==> src/rtl/csr_unit_pkg.sv <==
// Shared definitions for the machine-mode CSR unit: CSR addresses, RMW op
// encodings, mstatus/mie/mip bit positions and mcause codes.
// Used by csr_unit and csr_cycle_counter.
package csr_unit_pkg;

  // CSR addresses
  localparam logic [11:0] ADDR_MSTATUS  = 12'h300;
  localparam logic [11:0] ADDR_MIE      = 12'h304;
  localparam logic [11:0] ADDR_MTVEC    = 12'h305;
  localparam logic [11:0] ADDR_MSCRATCH = 12'h340;
  localparam logic [11:0] ADDR_MEPC     = 12'h341;
  localparam logic [11:0] ADDR_MCAUSE   = 12'h342;
  localparam logic [11:0] ADDR_MIP      = 12'h344;
  localparam logic [11:0] ADDR_MCYCLE   = 12'hB00;
  localparam logic [11:0] ADDR_MCYCLEH  = 12'hB80;
  localparam logic [11:0] ADDR_MHARTID  = 12'hF14;

  // Read-modify-write operation carried with a committing CSR instruction
  typedef enum logic [1:0] {
    CSR_OP_RW   = 2'd0,
    CSR_OP_RS   = 2'd1,
    CSR_OP_RC   = 2'd2,
    CSR_OP_NONE = 2'd3
  } csr_op_e;

  // Bit positions
  localparam int MSTATUS_MIE_BIT  = 3;
  localparam int MSTATUS_MPIE_BIT = 7;
  localparam int MSTATUS_MPP_LO   = 11;
  localparam int MSTATUS_MPP_HI   = 12;
  localparam int MIE_MTIE_BIT     = 7;
  localparam int MIP_MTIP_BIT     = 7;

  // mcause exception / interrupt codes
  localparam int MCAUSE_ECALL_M = 11;
  localparam int MCAUSE_MTI     = 7;

endpackage

==> src/rtl/csr_cycle_counter.sv <==
// Free-running 64-bit cycle counter; a write replaces the whole value for
// that cycle (the caller merges the untouched half). Only built when
// CSR_CYCLE_COUNTER_EN is defined.
module csr_cycle_counter (
  input  logic        clk_i,
  input  logic        rst,
  input  logic        wr_en,
  input  logic [63:0] wr_val,
  output logic [63:0] count
);

  // Count every cycle; a CSR write overrides the increment
  always_ff @(posedge clk_i or posedge rst) begin
    if (rst) begin
      count <= 64'd0;
    end else if (wr_en) begin
      count <= wr_val;
    end else begin
      count <= count + 64'd1;
    end
  end

endmodule

==> src/rtl/csr_unit.sv <==
// Machine-mode CSR file with ecall/mret/timer-interrupt sequencing and
// fetch redirect. Combinational read port (no write bypass), writes land at
// the next edge. Optional mcycle/mcycleh counter under CSR_CYCLE_COUNTER_EN.
module csr_unit
  import csr_unit_pkg::*;
#(
  parameter int              XLEN        = 32,
  parameter logic [XLEN-1:0] MTVEC_RESET = '0,
  parameter logic [XLEN-1:0] HART_ID     = '0
) (
  input  logic            clk_i,
  input  logic            rst,
  input  logic [11:0]     D_csr_read_addr_i,
  output logic [XLEN-1:0] D_csr_data_o,
  output logic            D_csr_illegal_o,
  input  logic            MD_need_CSR_i,
  input  logic [1:0]      MD_csr_op_i,
  input  logic [11:0]     MD_csr_addr_i,
  input  logic [XLEN-1:0] MD_csr_src_i,
  input  logic            MD_ecall_i,
  input  logic            MD_mret_i,
  input  logic            MD_commit_valid_i,
  input  logic [XLEN-1:0] MD_pc_i,
  input  logic            timer_irq_i,
  output logic            trap_redirect_o,
  output logic [XLEN-1:0] trap_target_o
);

  logic            st_mie, st_mpie, mtie;
  logic [XLEN-1:0] mtvec, mscratch, mepc, mcause;
  logic [XLEN-1:0] mstatus_rd, mie_rd, mip_rd;
  logic [XLEN:0]   rd_port, wr_port;
  logic [XLEN-1:0] wr_old, wval;
  logic            writable, irq_take, trap_take, mret_take, wr_en;
  csr_op_e         op;

`ifdef CSR_CYCLE_COUNTER_EN
  logic [63:0] cyc;
  logic        cyc_wr;
  logic [63:0] cyc_wval;
`endif

  assign op = csr_op_e'(MD_csr_op_i);

  // Assemble architectural views of the sparse status registers
  always_comb begin
    mstatus_rd = '0;
    mstatus_rd[MSTATUS_MPP_HI:MSTATUS_MPP_LO] = 2'b11;
    mstatus_rd[MSTATUS_MIE_BIT]  = st_mie;
    mstatus_rd[MSTATUS_MPIE_BIT] = st_mpie;
    mie_rd = '0;
    mie_rd[MIE_MTIE_BIT] = mtie;
    mip_rd = '0;
    mip_rd[MIP_MTIP_BIT] = timer_irq_i;
  end

  // Returns {illegal, value} for an address; shared by read and RMW paths
  function automatic logic [XLEN:0] csr_read(input logic [11:0] addr);
    logic [XLEN:0] r;
    r = '0;
    case (addr)
      ADDR_MSTATUS:  r[XLEN-1:0] = mstatus_rd;
      ADDR_MIE:      r[XLEN-1:0] = mie_rd;
      ADDR_MTVEC:    r[XLEN-1:0] = mtvec;
      ADDR_MSCRATCH: r[XLEN-1:0] = mscratch;
      ADDR_MEPC:     r[XLEN-1:0] = mepc;
      ADDR_MCAUSE:   r[XLEN-1:0] = mcause;
      ADDR_MIP:      r[XLEN-1:0] = mip_rd;
      ADDR_MHARTID:  r[XLEN-1:0] = HART_ID;
`ifdef CSR_CYCLE_COUNTER_EN
      ADDR_MCYCLE:   r[XLEN-1:0] = cyc[XLEN-1:0];
      ADDR_MCYCLEH: begin
        if (XLEN == 32) r[XLEN-1:0] = XLEN'(cyc[63:32]);
        else            r[XLEN] = 1'b1;
      end
`else
      ADDR_MCYCLE, ADDR_MCYCLEH: r = '0;
`endif
      default:       r[XLEN] = 1'b1;
    endcase
    return r;
  endfunction

  assign rd_port         = csr_read(D_csr_read_addr_i);
  assign D_csr_data_o    = rd_port[XLEN-1:0];
  assign D_csr_illegal_o = rd_port[XLEN];
  assign wr_port         = csr_read(MD_csr_addr_i);
  assign wr_old          = wr_port[XLEN-1:0];

  // Decide which single event acts this cycle and the RMW write value
  always_comb begin
    writable = ~wr_port[XLEN] & (MD_csr_addr_i != ADDR_MIP) & (MD_csr_addr_i != ADDR_MHARTID);
`ifndef CSR_CYCLE_COUNTER_EN
    if (MD_csr_addr_i == ADDR_MCYCLE || MD_csr_addr_i == ADDR_MCYCLEH) writable = 1'b0;
`endif
    irq_take  = ~rst & MD_commit_valid_i & st_mie & mtie & timer_irq_i;
    trap_take = irq_take | (~rst & MD_ecall_i);
    mret_take = ~rst & MD_mret_i & ~MD_ecall_i & ~irq_take;
    wr_en     = ~rst & MD_need_CSR_i & (op != CSR_OP_NONE) & writable & ~trap_take & ~mret_take;
    case (op)
      CSR_OP_RW: wval = MD_csr_src_i;
      CSR_OP_RS: wval = wr_old | MD_csr_src_i;
      CSR_OP_RC: wval = wr_old & ~MD_csr_src_i;
      default:   wval = wr_old;
    endcase
  end

  assign trap_redirect_o = trap_take | mret_take;
  assign trap_target_o   = trap_take ? mtvec : (mret_take ? mepc : '0);

  // Trap entry/return sequencing and CSR writes, highest priority first
  always_ff @(posedge clk_i or posedge rst) begin
    if (rst) begin
      st_mie   <= 1'b0;
      st_mpie  <= 1'b0;
      mtie     <= 1'b0;
      mtvec    <= MTVEC_RESET;
      mscratch <= '0;
      mepc     <= '0;
      mcause   <= XLEN'(MCAUSE_ECALL_M);
    end else if (trap_take) begin
      mepc    <= MD_pc_i & ~XLEN'(3);
      mcause  <= irq_take ? {1'b1, (XLEN-1)'(MCAUSE_MTI)} : XLEN'(MCAUSE_ECALL_M);
      st_mpie <= st_mie;
      st_mie  <= 1'b0;
    end else if (mret_take) begin
      st_mie  <= st_mpie;
      st_mpie <= 1'b1;
    end else if (wr_en) begin
      case (MD_csr_addr_i)
        ADDR_MSTATUS: begin
          st_mie  <= wval[MSTATUS_MIE_BIT];
          st_mpie <= wval[MSTATUS_MPIE_BIT];
        end
        ADDR_MIE:      mtie     <= wval[MIE_MTIE_BIT];
        ADDR_MTVEC:    mtvec    <= wval & ~XLEN'(3);
        ADDR_MSCRATCH: mscratch <= wval;
        ADDR_MEPC:     mepc     <= wval & ~XLEN'(3);
        ADDR_MCAUSE:   mcause   <= wval;
        default: ;
      endcase
    end
  end

`ifdef CSR_CYCLE_COUNTER_EN
  // Merge a half-word write into the full counter value
  always_comb begin
    cyc_wr   = wr_en & ((MD_csr_addr_i == ADDR_MCYCLE) | (MD_csr_addr_i == ADDR_MCYCLEH));
    cyc_wval = cyc;
    if (XLEN == 64)                           cyc_wval        = 64'(wval);
    else if (MD_csr_addr_i == ADDR_MCYCLEH)   cyc_wval[63:32] = wval[31:0];
    else                                      cyc_wval[31:0]  = wval[31:0];
  end

  csr_cycle_counter u_cycle (
    .clk_i  (clk_i),
    .rst    (rst),
    .wr_en  (cyc_wr),
    .wr_val (cyc_wval),
    .count  (cyc)
  );
`endif

endmodule

==> config.mk <==
export PLATFORM = asap7
export DESIGN_NAME = csr_unit
export DESIGN_NICKNAME = d
export VERILOG_FILES = /design/src/rtl/csr_unit_pkg.sv /design/src/rtl/csr_cycle_counter.sv /design/src/rtl/csr_unit.sv
export SDC_FILE = /design/constraint.sdc
export NUM_CORES = 1
export LEC_CHECK = 0
export ABC_CLOCK_PERIOD_IN_PS = 710
export CAP_MARGIN = 20
export CORE_MARGIN = 2.5
export CORE_UTILIZATION = 45
export CORNER = TC
export DETAILED_ROUTE_END_ITERATION = 8
export DONT_BUFFER_PORTS = 1
export GPL_TIMING_DRIVEN = 1
export HOLD_SLACK_MARGIN = 15.0
export PLACE_DENSITY = 0.72
export SLEW_MARGIN = 0
export SYNTH_ARGS = -nofsm -noshare
export SYNTH_HDL_FRONTEND = slang
export SYNTH_HIERARCHICAL = 1
export SYNTH_MINIMUM_KEEP_SIZE = 0
export SYNTH_SLANG_ARGS = --single-unit
==> constraint.sdc <==
# times in ps, capacitances in fF
create_clock -name clk_i -period 710 [get_ports clk_i]
set_input_delay 0 -clock clk_i [delete_from_list [all_inputs] [get_ports clk_i]]
set_output_delay 0 -clock clk_i [all_outputs]
set_load 2 [all_outputs]
==> qor.yml, run 1 <==
sta:
  finalSetupTns_ps: 0
  rsz0062_at_grt: "no"
  finClkSkew_ps: 6.11
  finalMaxSlewViolations: 0
  finalHoldViolCount: 0
  setup_viol: 0
  slew_headroom_pct: 9.36
  period_needed_ps: 489
  period_share_pct: 68.9
  tightest_slew_ps: 290
  timing.fmax_mhz: 2040
drt:
  wl_per_cell_um: 2.91
  drt-initial-drc-count: 396
  dr.pass1.iters: 4
  viasPerCell: 8.11
  antenna_left: 0
  route.detailed.drc: 0
  postRouteWirelength_mm: 4.40
  vias: 12300
floorplan:
  rows: 61
  coreArea_um2: 275
  start_util_pct: 46.1
  die_h_um: 21.8
  dieArea_um2: 474
  ios: 163
  fp.dieW_um: 21.8
cells_and_area:
  fill_cells: 1331
  multiInputGateArea_um2: 66.7
  nets: 1474
  area_growth_pct: 29.4
  final_util_pct: 59.6
  antennaDiodeCount: 0
  drive_above_1_share_pct: 47.9
  register_area_um2: 48.1
  instances_no_fill: 1512
worst_setup_path:
  cp_max_fo: 31
  arrival_ps: 566
  critPathKind: "flop to flop"
  crit_path_start_kind: "flop"
  endpoint_kind: "flop"
  cp_data_required_time_ps: 786
global_routing:
  overflow: 0
  grt_pass1_vias: 10100
  track_usage_pct: 10.2
  grt_max_degree: 65
  grt_pass1_wl_mm: 6.06
clock_network:
  cts_buffer_depth: 2
  clock-sinks: 127
  cts_tree: "done"
  clkSlewWorstSetupHoldPaths_ps: 16
  cts_setup_buffers: 0
  cts-root-buf: "BUFx4"
  hold_buffers: 225
  clock_latency_ps: 85
  cts_made_buffers: 17
  htree_levels: 4
synth:
  ys_types: 35
  syn-instance-count: 901
  seq_area_frac_synth_pct: 38.0
  async_flop_share_pct: 100
  yosys_warnings: 32
  yosysMostFrequentCell: "DFFASRHQNx1"
  synth_area_per_cell_um2: 0.141
  synth_top_area_share_pct: 38.0
  synth_top_area_cell: "DFFASRHQNx1"
  synth_top_flop_cell: "DFFASRHQNx1"
  synth_area_leaders: "DFFASRHQNx1 38%, OA21x2 10%, OA222x2 7.5%"
  synth-seq-cells: 127
  netlist_area_um2: 127
  synth_common_cells: "127 x DFFASRHQNx1, 126 x OA21x2, 109 x INVx1"
placed_design:
  dp_hpwl_mm: 2.49
  placed_cells_incl_taps: 1087
  io_buffers: 0
  gp_congestion: 0.559
min_path:
  hold_class: "input port to flop"
pwr:
  vdd_drop_max_mv: 2.54
  p_leak_uw: 0.137
  pwr_density_cell_nw_per_um2: 3190
run_status:
  status: "completed"
job:
  max-cap-violations: 0
worst paths after layout:
| check | startpoint | to | slack (ps) | cells past startpoint |
|---|---|---|---|---|
| max in group asynchronous | rst | mcause[1] | 541 | 7 |
| min in group asynchronous | rst | mepc[3] | 52 | 8 |
| worst max-delay path | st_mie | mepc[31] | 221 | 10 |
| worst min-delay path | MD_csr_src_i[30] | mscratch[30] | 16 | 7 |
| worst min register to register | mscratch[4] | mscratch[4] | 74 | 2 |
| worst max register to register | st_mie | mepc[31] | 221 | 10 |
cell usage in the layout, fill, tap and decap left out, types with 4 or more instances in the layout:
| cell | netlist | routed |
|---|---|---|
| BUFx2 | 67 | 393 |
| DFFASRHQNx1 | 127 | 127 |
| TIEHIx1 | 1 | 127 |
| OA21x2 | 126 | 126 |
| INVx1 | 109 | 108 |
| NAND2x1 | 72 | 72 |
| OAI21x1 | 57 | 57 |
| AO22x1 | 57 | 57 |
| OA222x2 | 54 | 54 |
| AO21x1 | 44 | 43 |
| OR4x1 | 38 | 38 |
| OAI22x1 | 36 | 36 |
| OR3x1 | 32 | 32 |
| BUFx10 | 0 | 19 |
| OR2x2 | 18 | 18 |
| BUFx3 | 0 | 13 |
| OA211x2 | 9 | 9 |
| AND2x2 | 8 | 8 |
| OR5x1 | 5 | 5 |
| OA33x2 | 4 | 4 |
| AOI21x1 | 4 | 4 |
| INVx4 | 0 | 4 |
| INVx3 | 0 | 4 |
| INVx5 | 0 | 4 |
power breakdown:
group	switching, µW	leakage [µW]	total [µW]	internal [µW]
Combinational	56.5	0.107	117	60.1
Clock	98.1	0.00715	223	125
Sequential	11.1	0.0232	184	173
Total	166	0.137	523	357
per-layer routing:
layer  routed length, µm  share of wire [%]  global-route usage [%]  vias to the layer above
M4                   799                 18                    4.97                      200
M5                   207                4.7                    2.91                        4
M2                  1260                 29                    21.2                     6537
M6                     3              0.068                       0                        0
M3                  2130                 48                    20.7                     1341
M1                     -                  -                       -                     4177
M7                     0                  0                       0                        -
sequential cells by signal, summed over array words and instances, names as in the netlist:
register	cells
mtie	1
mepc	30
mscratch	32
mtvec	30
st_mpie	1
mcause	32
st_mie	1
area by class of cell:
cell class / instances / area share (%)
Tie cell: 129 / 3.45
Timing Repair Buffer: 406 / 18.2
Inverter: 109 / 2.94
Clock buffer: 21 / 2.47
Clock inverter: 11 / 0.588
Multi-Input combinational cell: 587 / 40.7
Tap cell: 122 / 2.17
Sequential cell: 127 / 29.4
logic make-up after synthesis:
group | synth area share, %
compound gates | 39.2
buf+inv | 9.21
simple gates | 13.5
flops | 38.0
other cells | 0.0691
critical path, stage by stage (launching register included):
cell and delay (ps):
DFFASRHQNx1 79, OR2x2 37, OR2x2 29, AO21x2 89, OA21x2 85, AO22x1 49
BUFx2 21, AO21x1 21, BUFx2 20, BUFx2 18, BUFx2 18
per-stage QoR:
stage               setup WS (ps)  instance area, µm²  hold slack (ps)  total power (µW)
floorplan                    36.5                 132             25.6               246
global placement              273                 130             15.4               251
detailed placement            272                 130             14.8               252
CTS                           252                 152            -47.7               501
global route                  213                 164             15.2               535
finish                        221                 164             16.2               523
Power figures use the tool's default switching activity.
==> run 2: changes to the inputs <==
--- a/config.mk
+++ b/config.mk
@@ -5,7 +5,8 @@
 export SDC_FILE = /design/constraint.sdc
 export NUM_CORES = 1
 export LEC_CHECK = 0
-export ABC_CLOCK_PERIOD_IN_PS = 710
+export ABC_AREA = 1
+export ABC_CLOCK_PERIOD_IN_PS = 495
 export CAP_MARGIN = 20
 export CORE_MARGIN = 2.5
 export CORE_UTILIZATION = 45
==> constraint.sdc (replaced) <==
# times in ps, capacitances in fF
create_clock -name clk_i -period 495 [get_ports clk_i]
set_input_delay 0 -clock clk_i [delete_from_list [all_inputs] [get_ports clk_i]]
set_output_delay 0 -clock clk_i [all_outputs]
set_load 2 [all_outputs]
==> run 2 against run 1 <==
Combinational power up 68%; count of clock-buffer cells in the layout unchanged; setup slack worse by 170 ps; critical path type unchanged; largest power group unchanged; highest routed layer is now M5.
==> qor.yml, run 2 <==
drt:
  dr.pass1.iters: 4  # unchanged
  vias: 13100  # +6.9%
  drt-initial-drc-count: 262  # -34%
  wl_per_cell_um: 2.39  # -18%
  viasPerCell: 7.07  # -13%
  antenna_left: 0  # unchanged
  postRouteWirelength_mm: 4.43  # +0.68%
  route.detailed.drc: 0  # unchanged
cells_and_area:
  nets: 1805  # +22%
  final_util_pct: 59.2  # -0.40 points
  reg.largest.list: "mcause x32, mscratch x32"
  layout_common_cells: "447 x BUFx2, 200 x INVx1, 135 x OAI21x1"
  area_growth_pct: 29.1
  antennaDiodeCount: 0  # unchanged
  mostFrequentLayoutCell: "BUFx2"
  drive_above_1_share_pct: 37.5  # -10 points
worst_setup_path:
  r2r_cells: 14  # +4
  rrSetupSlack_ps: 52  # -169 ps
  crit_family: "simple AND/OR/NAND/NOR gates"
  crit_path_start_kind: "flop"
  path_depth: 14  # +4
  cp_max_fo: 19  # -39%
  cpMostUsedCell: "OAI21x1"
  arrival_ps: 508  # -57 ps
  endpoint_kind: "flop"
  max_stage_delay_ps: 73  # -16 ps
  critical_path.cell_chain: "NOR2x1 > NAND2x1 > OAI21x1 > NOR2x2 > INVx3 > NOR2x2 > NAND2x2 > BUFx2 > OAI21x1 > NAND2x2 > BUFx6f > NAND2x1 > OAI21x1 > BUFx2"
  cp_num_buf_inv: 4  # unchanged
  cp_data_required_time_ps: 560  # -226 ps
  critPathKind: "flop to flop"
  critPathSlowestCell: "DFFASRHQNx1"
synth:
  ys_types: 36  # +2.9%
  synth_common_cells: "201 x INVx1, 135 x OAI21x1, 127 x DFFASRHQNx1"
  syn-instance-count: 1170  # +30%
  synth-seq-cells: 127  # unchanged
  synth_top_flop_cell: "DFFASRHQNx1"
  synth_top_area_share_pct: 32.8  # -5.3 points
  seq_area_frac_synth_pct: 32.8  # -5.3 points
  yosys_warnings: 32  # unchanged
  synth_area_per_cell_um2: 0.126  # -11%
  synth_top_area_cell: "DFFASRHQNx1"
  async_flop_share_pct: 100  # unchanged
  netlist_area_um2: 147  # +16%
  yosysMostFrequentCell: "INVx1"
  synth_area_leaders: "DFFASRHQNx1 33%, OAI21x1 11%, NOR2x1 6.3%"
run_status:
  status: "completed"
placed_design:
  io_buffers: 0  # unchanged
  dp_hpwl_mm: 2.73  # +9.7%
  gp_congestion: 0.565  # +1.1%
floorplan:
  fp.dieW_um: 23.1  # +6.0%
  coreArea_um2: 320  # +17%
  start_util_pct: 45.9  # -0.20 points
  rows: 66  # +8.2%
  dieArea_um2: 532  # +12%
  die_h_um: 23.1  # +6.0%
  ios: 163  # unchanged
clock_network:
  cts_made_buffers: 17  # unchanged
  clock_latency_ps: 85  # about the same
  cts_tree: "done"
  htree_levels: 4  # unchanged
  cts_buffer_depth: 2  # unchanged
  clkSlewWorstSetupHoldPaths_ps: 17  # about the same
  clock-sinks: 127  # unchanged
  cts-root-buf: "BUFx4"
global_routing:
  grt_pass1_vias: 11400  # +12%
  grt_pass1_wl_mm: 6.34  # +4.6%
  grt_max_degree: 63  # -3.1%
  track_usage_pct: 9.48  # -0.72 points
  overflow: 0  # unchanged
sta:
  finalHoldViolCount: 0  # unchanged
  rsz0062_at_grt: "no"
  slew_headroom_pct: 16.3  # +6.9 points
  setup_viol: 0  # unchanged
  period_share_pct: 89.6  # +21 points
  finClkSkew_ps: 5.84  # -0.266 ps
  tightest_slew_ps: 268  # -22.2 ps
  finalMaxSlewViolations: 0  # unchanged
  period_needed_ps: 443  # -46.1 ps
  timing.fmax_mhz: 2260  # +10%
  finalSetupTns_ps: 0  # unchanged
min_path:
  hold_class: "input port to flop"
  min_path_cells: 7  # unchanged
pwr:
  vdd_drop_max_mv: 1.91  # -25%
  pwr_density_cell_nw_per_um2: 4030  # +26%
  p_leak_uw: 0.158  # +15%
job:
  max-cap-violations: 0  # unchanged
==> run 2: cell count changes after synthesis, sizes merged, moves of 10 or more <==
cell	previous run	this run
OA21	126	7
NOR2	2	110
INV	109	205
OAI21	57	135
AOI21	4	74
AND2	8	74
OA222	54	0
NAND2	72	108
OR4	38	3
OR3	33	5
AO32	3	30
AND3	2	12
NOR3	1	11
==> run 2: where the power goes <==
part           switching (µW)  internal, µW
registers                14.0           242
logic                     110          87.2
clock network             140           173
total                     263           502
==> run 2: cells by family after synthesis <==
group           synth area share (%)
compound gates                  32.7
buf+inv                         10.4
simple gates                    24.1
flops                           32.8
other cells                   0.0595
==> run 2: area by class of cell <==
cell class / count / area [µm²]
clock buffers: 21 / 3.92
clock inverters: 11 / 0.991
fillers: 1630 / 131
inverters: 205 / 9.08
multi-input cells: 764 / 83.5
flip-flops and latches: 127 / 48.1
well taps: 132 / 3.85
tie cells: 129 / 5.64
repair buffers: 464 / 34.6
==> run 2: metal layers <==
metal | share of wire (%) | wire, µm | track usage [%]
M2 | 31 | 1370 | 19.6
M3 | 51 | 2270 | 20.0
M4 | 15 | 649 | 3.80
M5 | 3.1 | 139 | 2.46
M6 | 0 | 0 | 0
M7 | 0 | 0 | 0
==> run 2: what timing repair did <==
action,4_1_cts,5_1_grt
setup buffers,0,0
hold buffers,284,162
setup endpoints to repair,0,0
endpoints found under the hold margin,254,76
==> run 2: path summary, 6_finish.rpt <==
check	start	end
min in group asynchronous	rst	st_mie
max in group asynchronous	rst	mcause[0]
hold reg to reg	mtvec[3]	mtvec[3]
setup reg to reg	st_mie	mcause[3]
setup / recovery	st_mie	mcause[3]
hold / removal	timer_irq_i	mscratch[7]
==> run 2: tightest hold or removal path: cells and delay by family <==
family	cells	cell delay [ps]
buf+inv	2	36
compound gates	2	26
simple gates	3	51
==> run 2: metrics by stage <==
stage          total power (µW)  hold WS (ps)  area [µm²]  setup slack (ps)  instances
6_report                    765          15.1         190              51.7       1853
5_1_grt                     786          15.8         190              43.6       1853
4_1_cts                     741         -53.7         178              76.4       1691
3_5_place_dp                386         -7.02         152              86.4       1375
3_3_place_gp                384         -6.70         152              88.1       1375
2_1_floorplan               377          5.61         153              98.6       1297
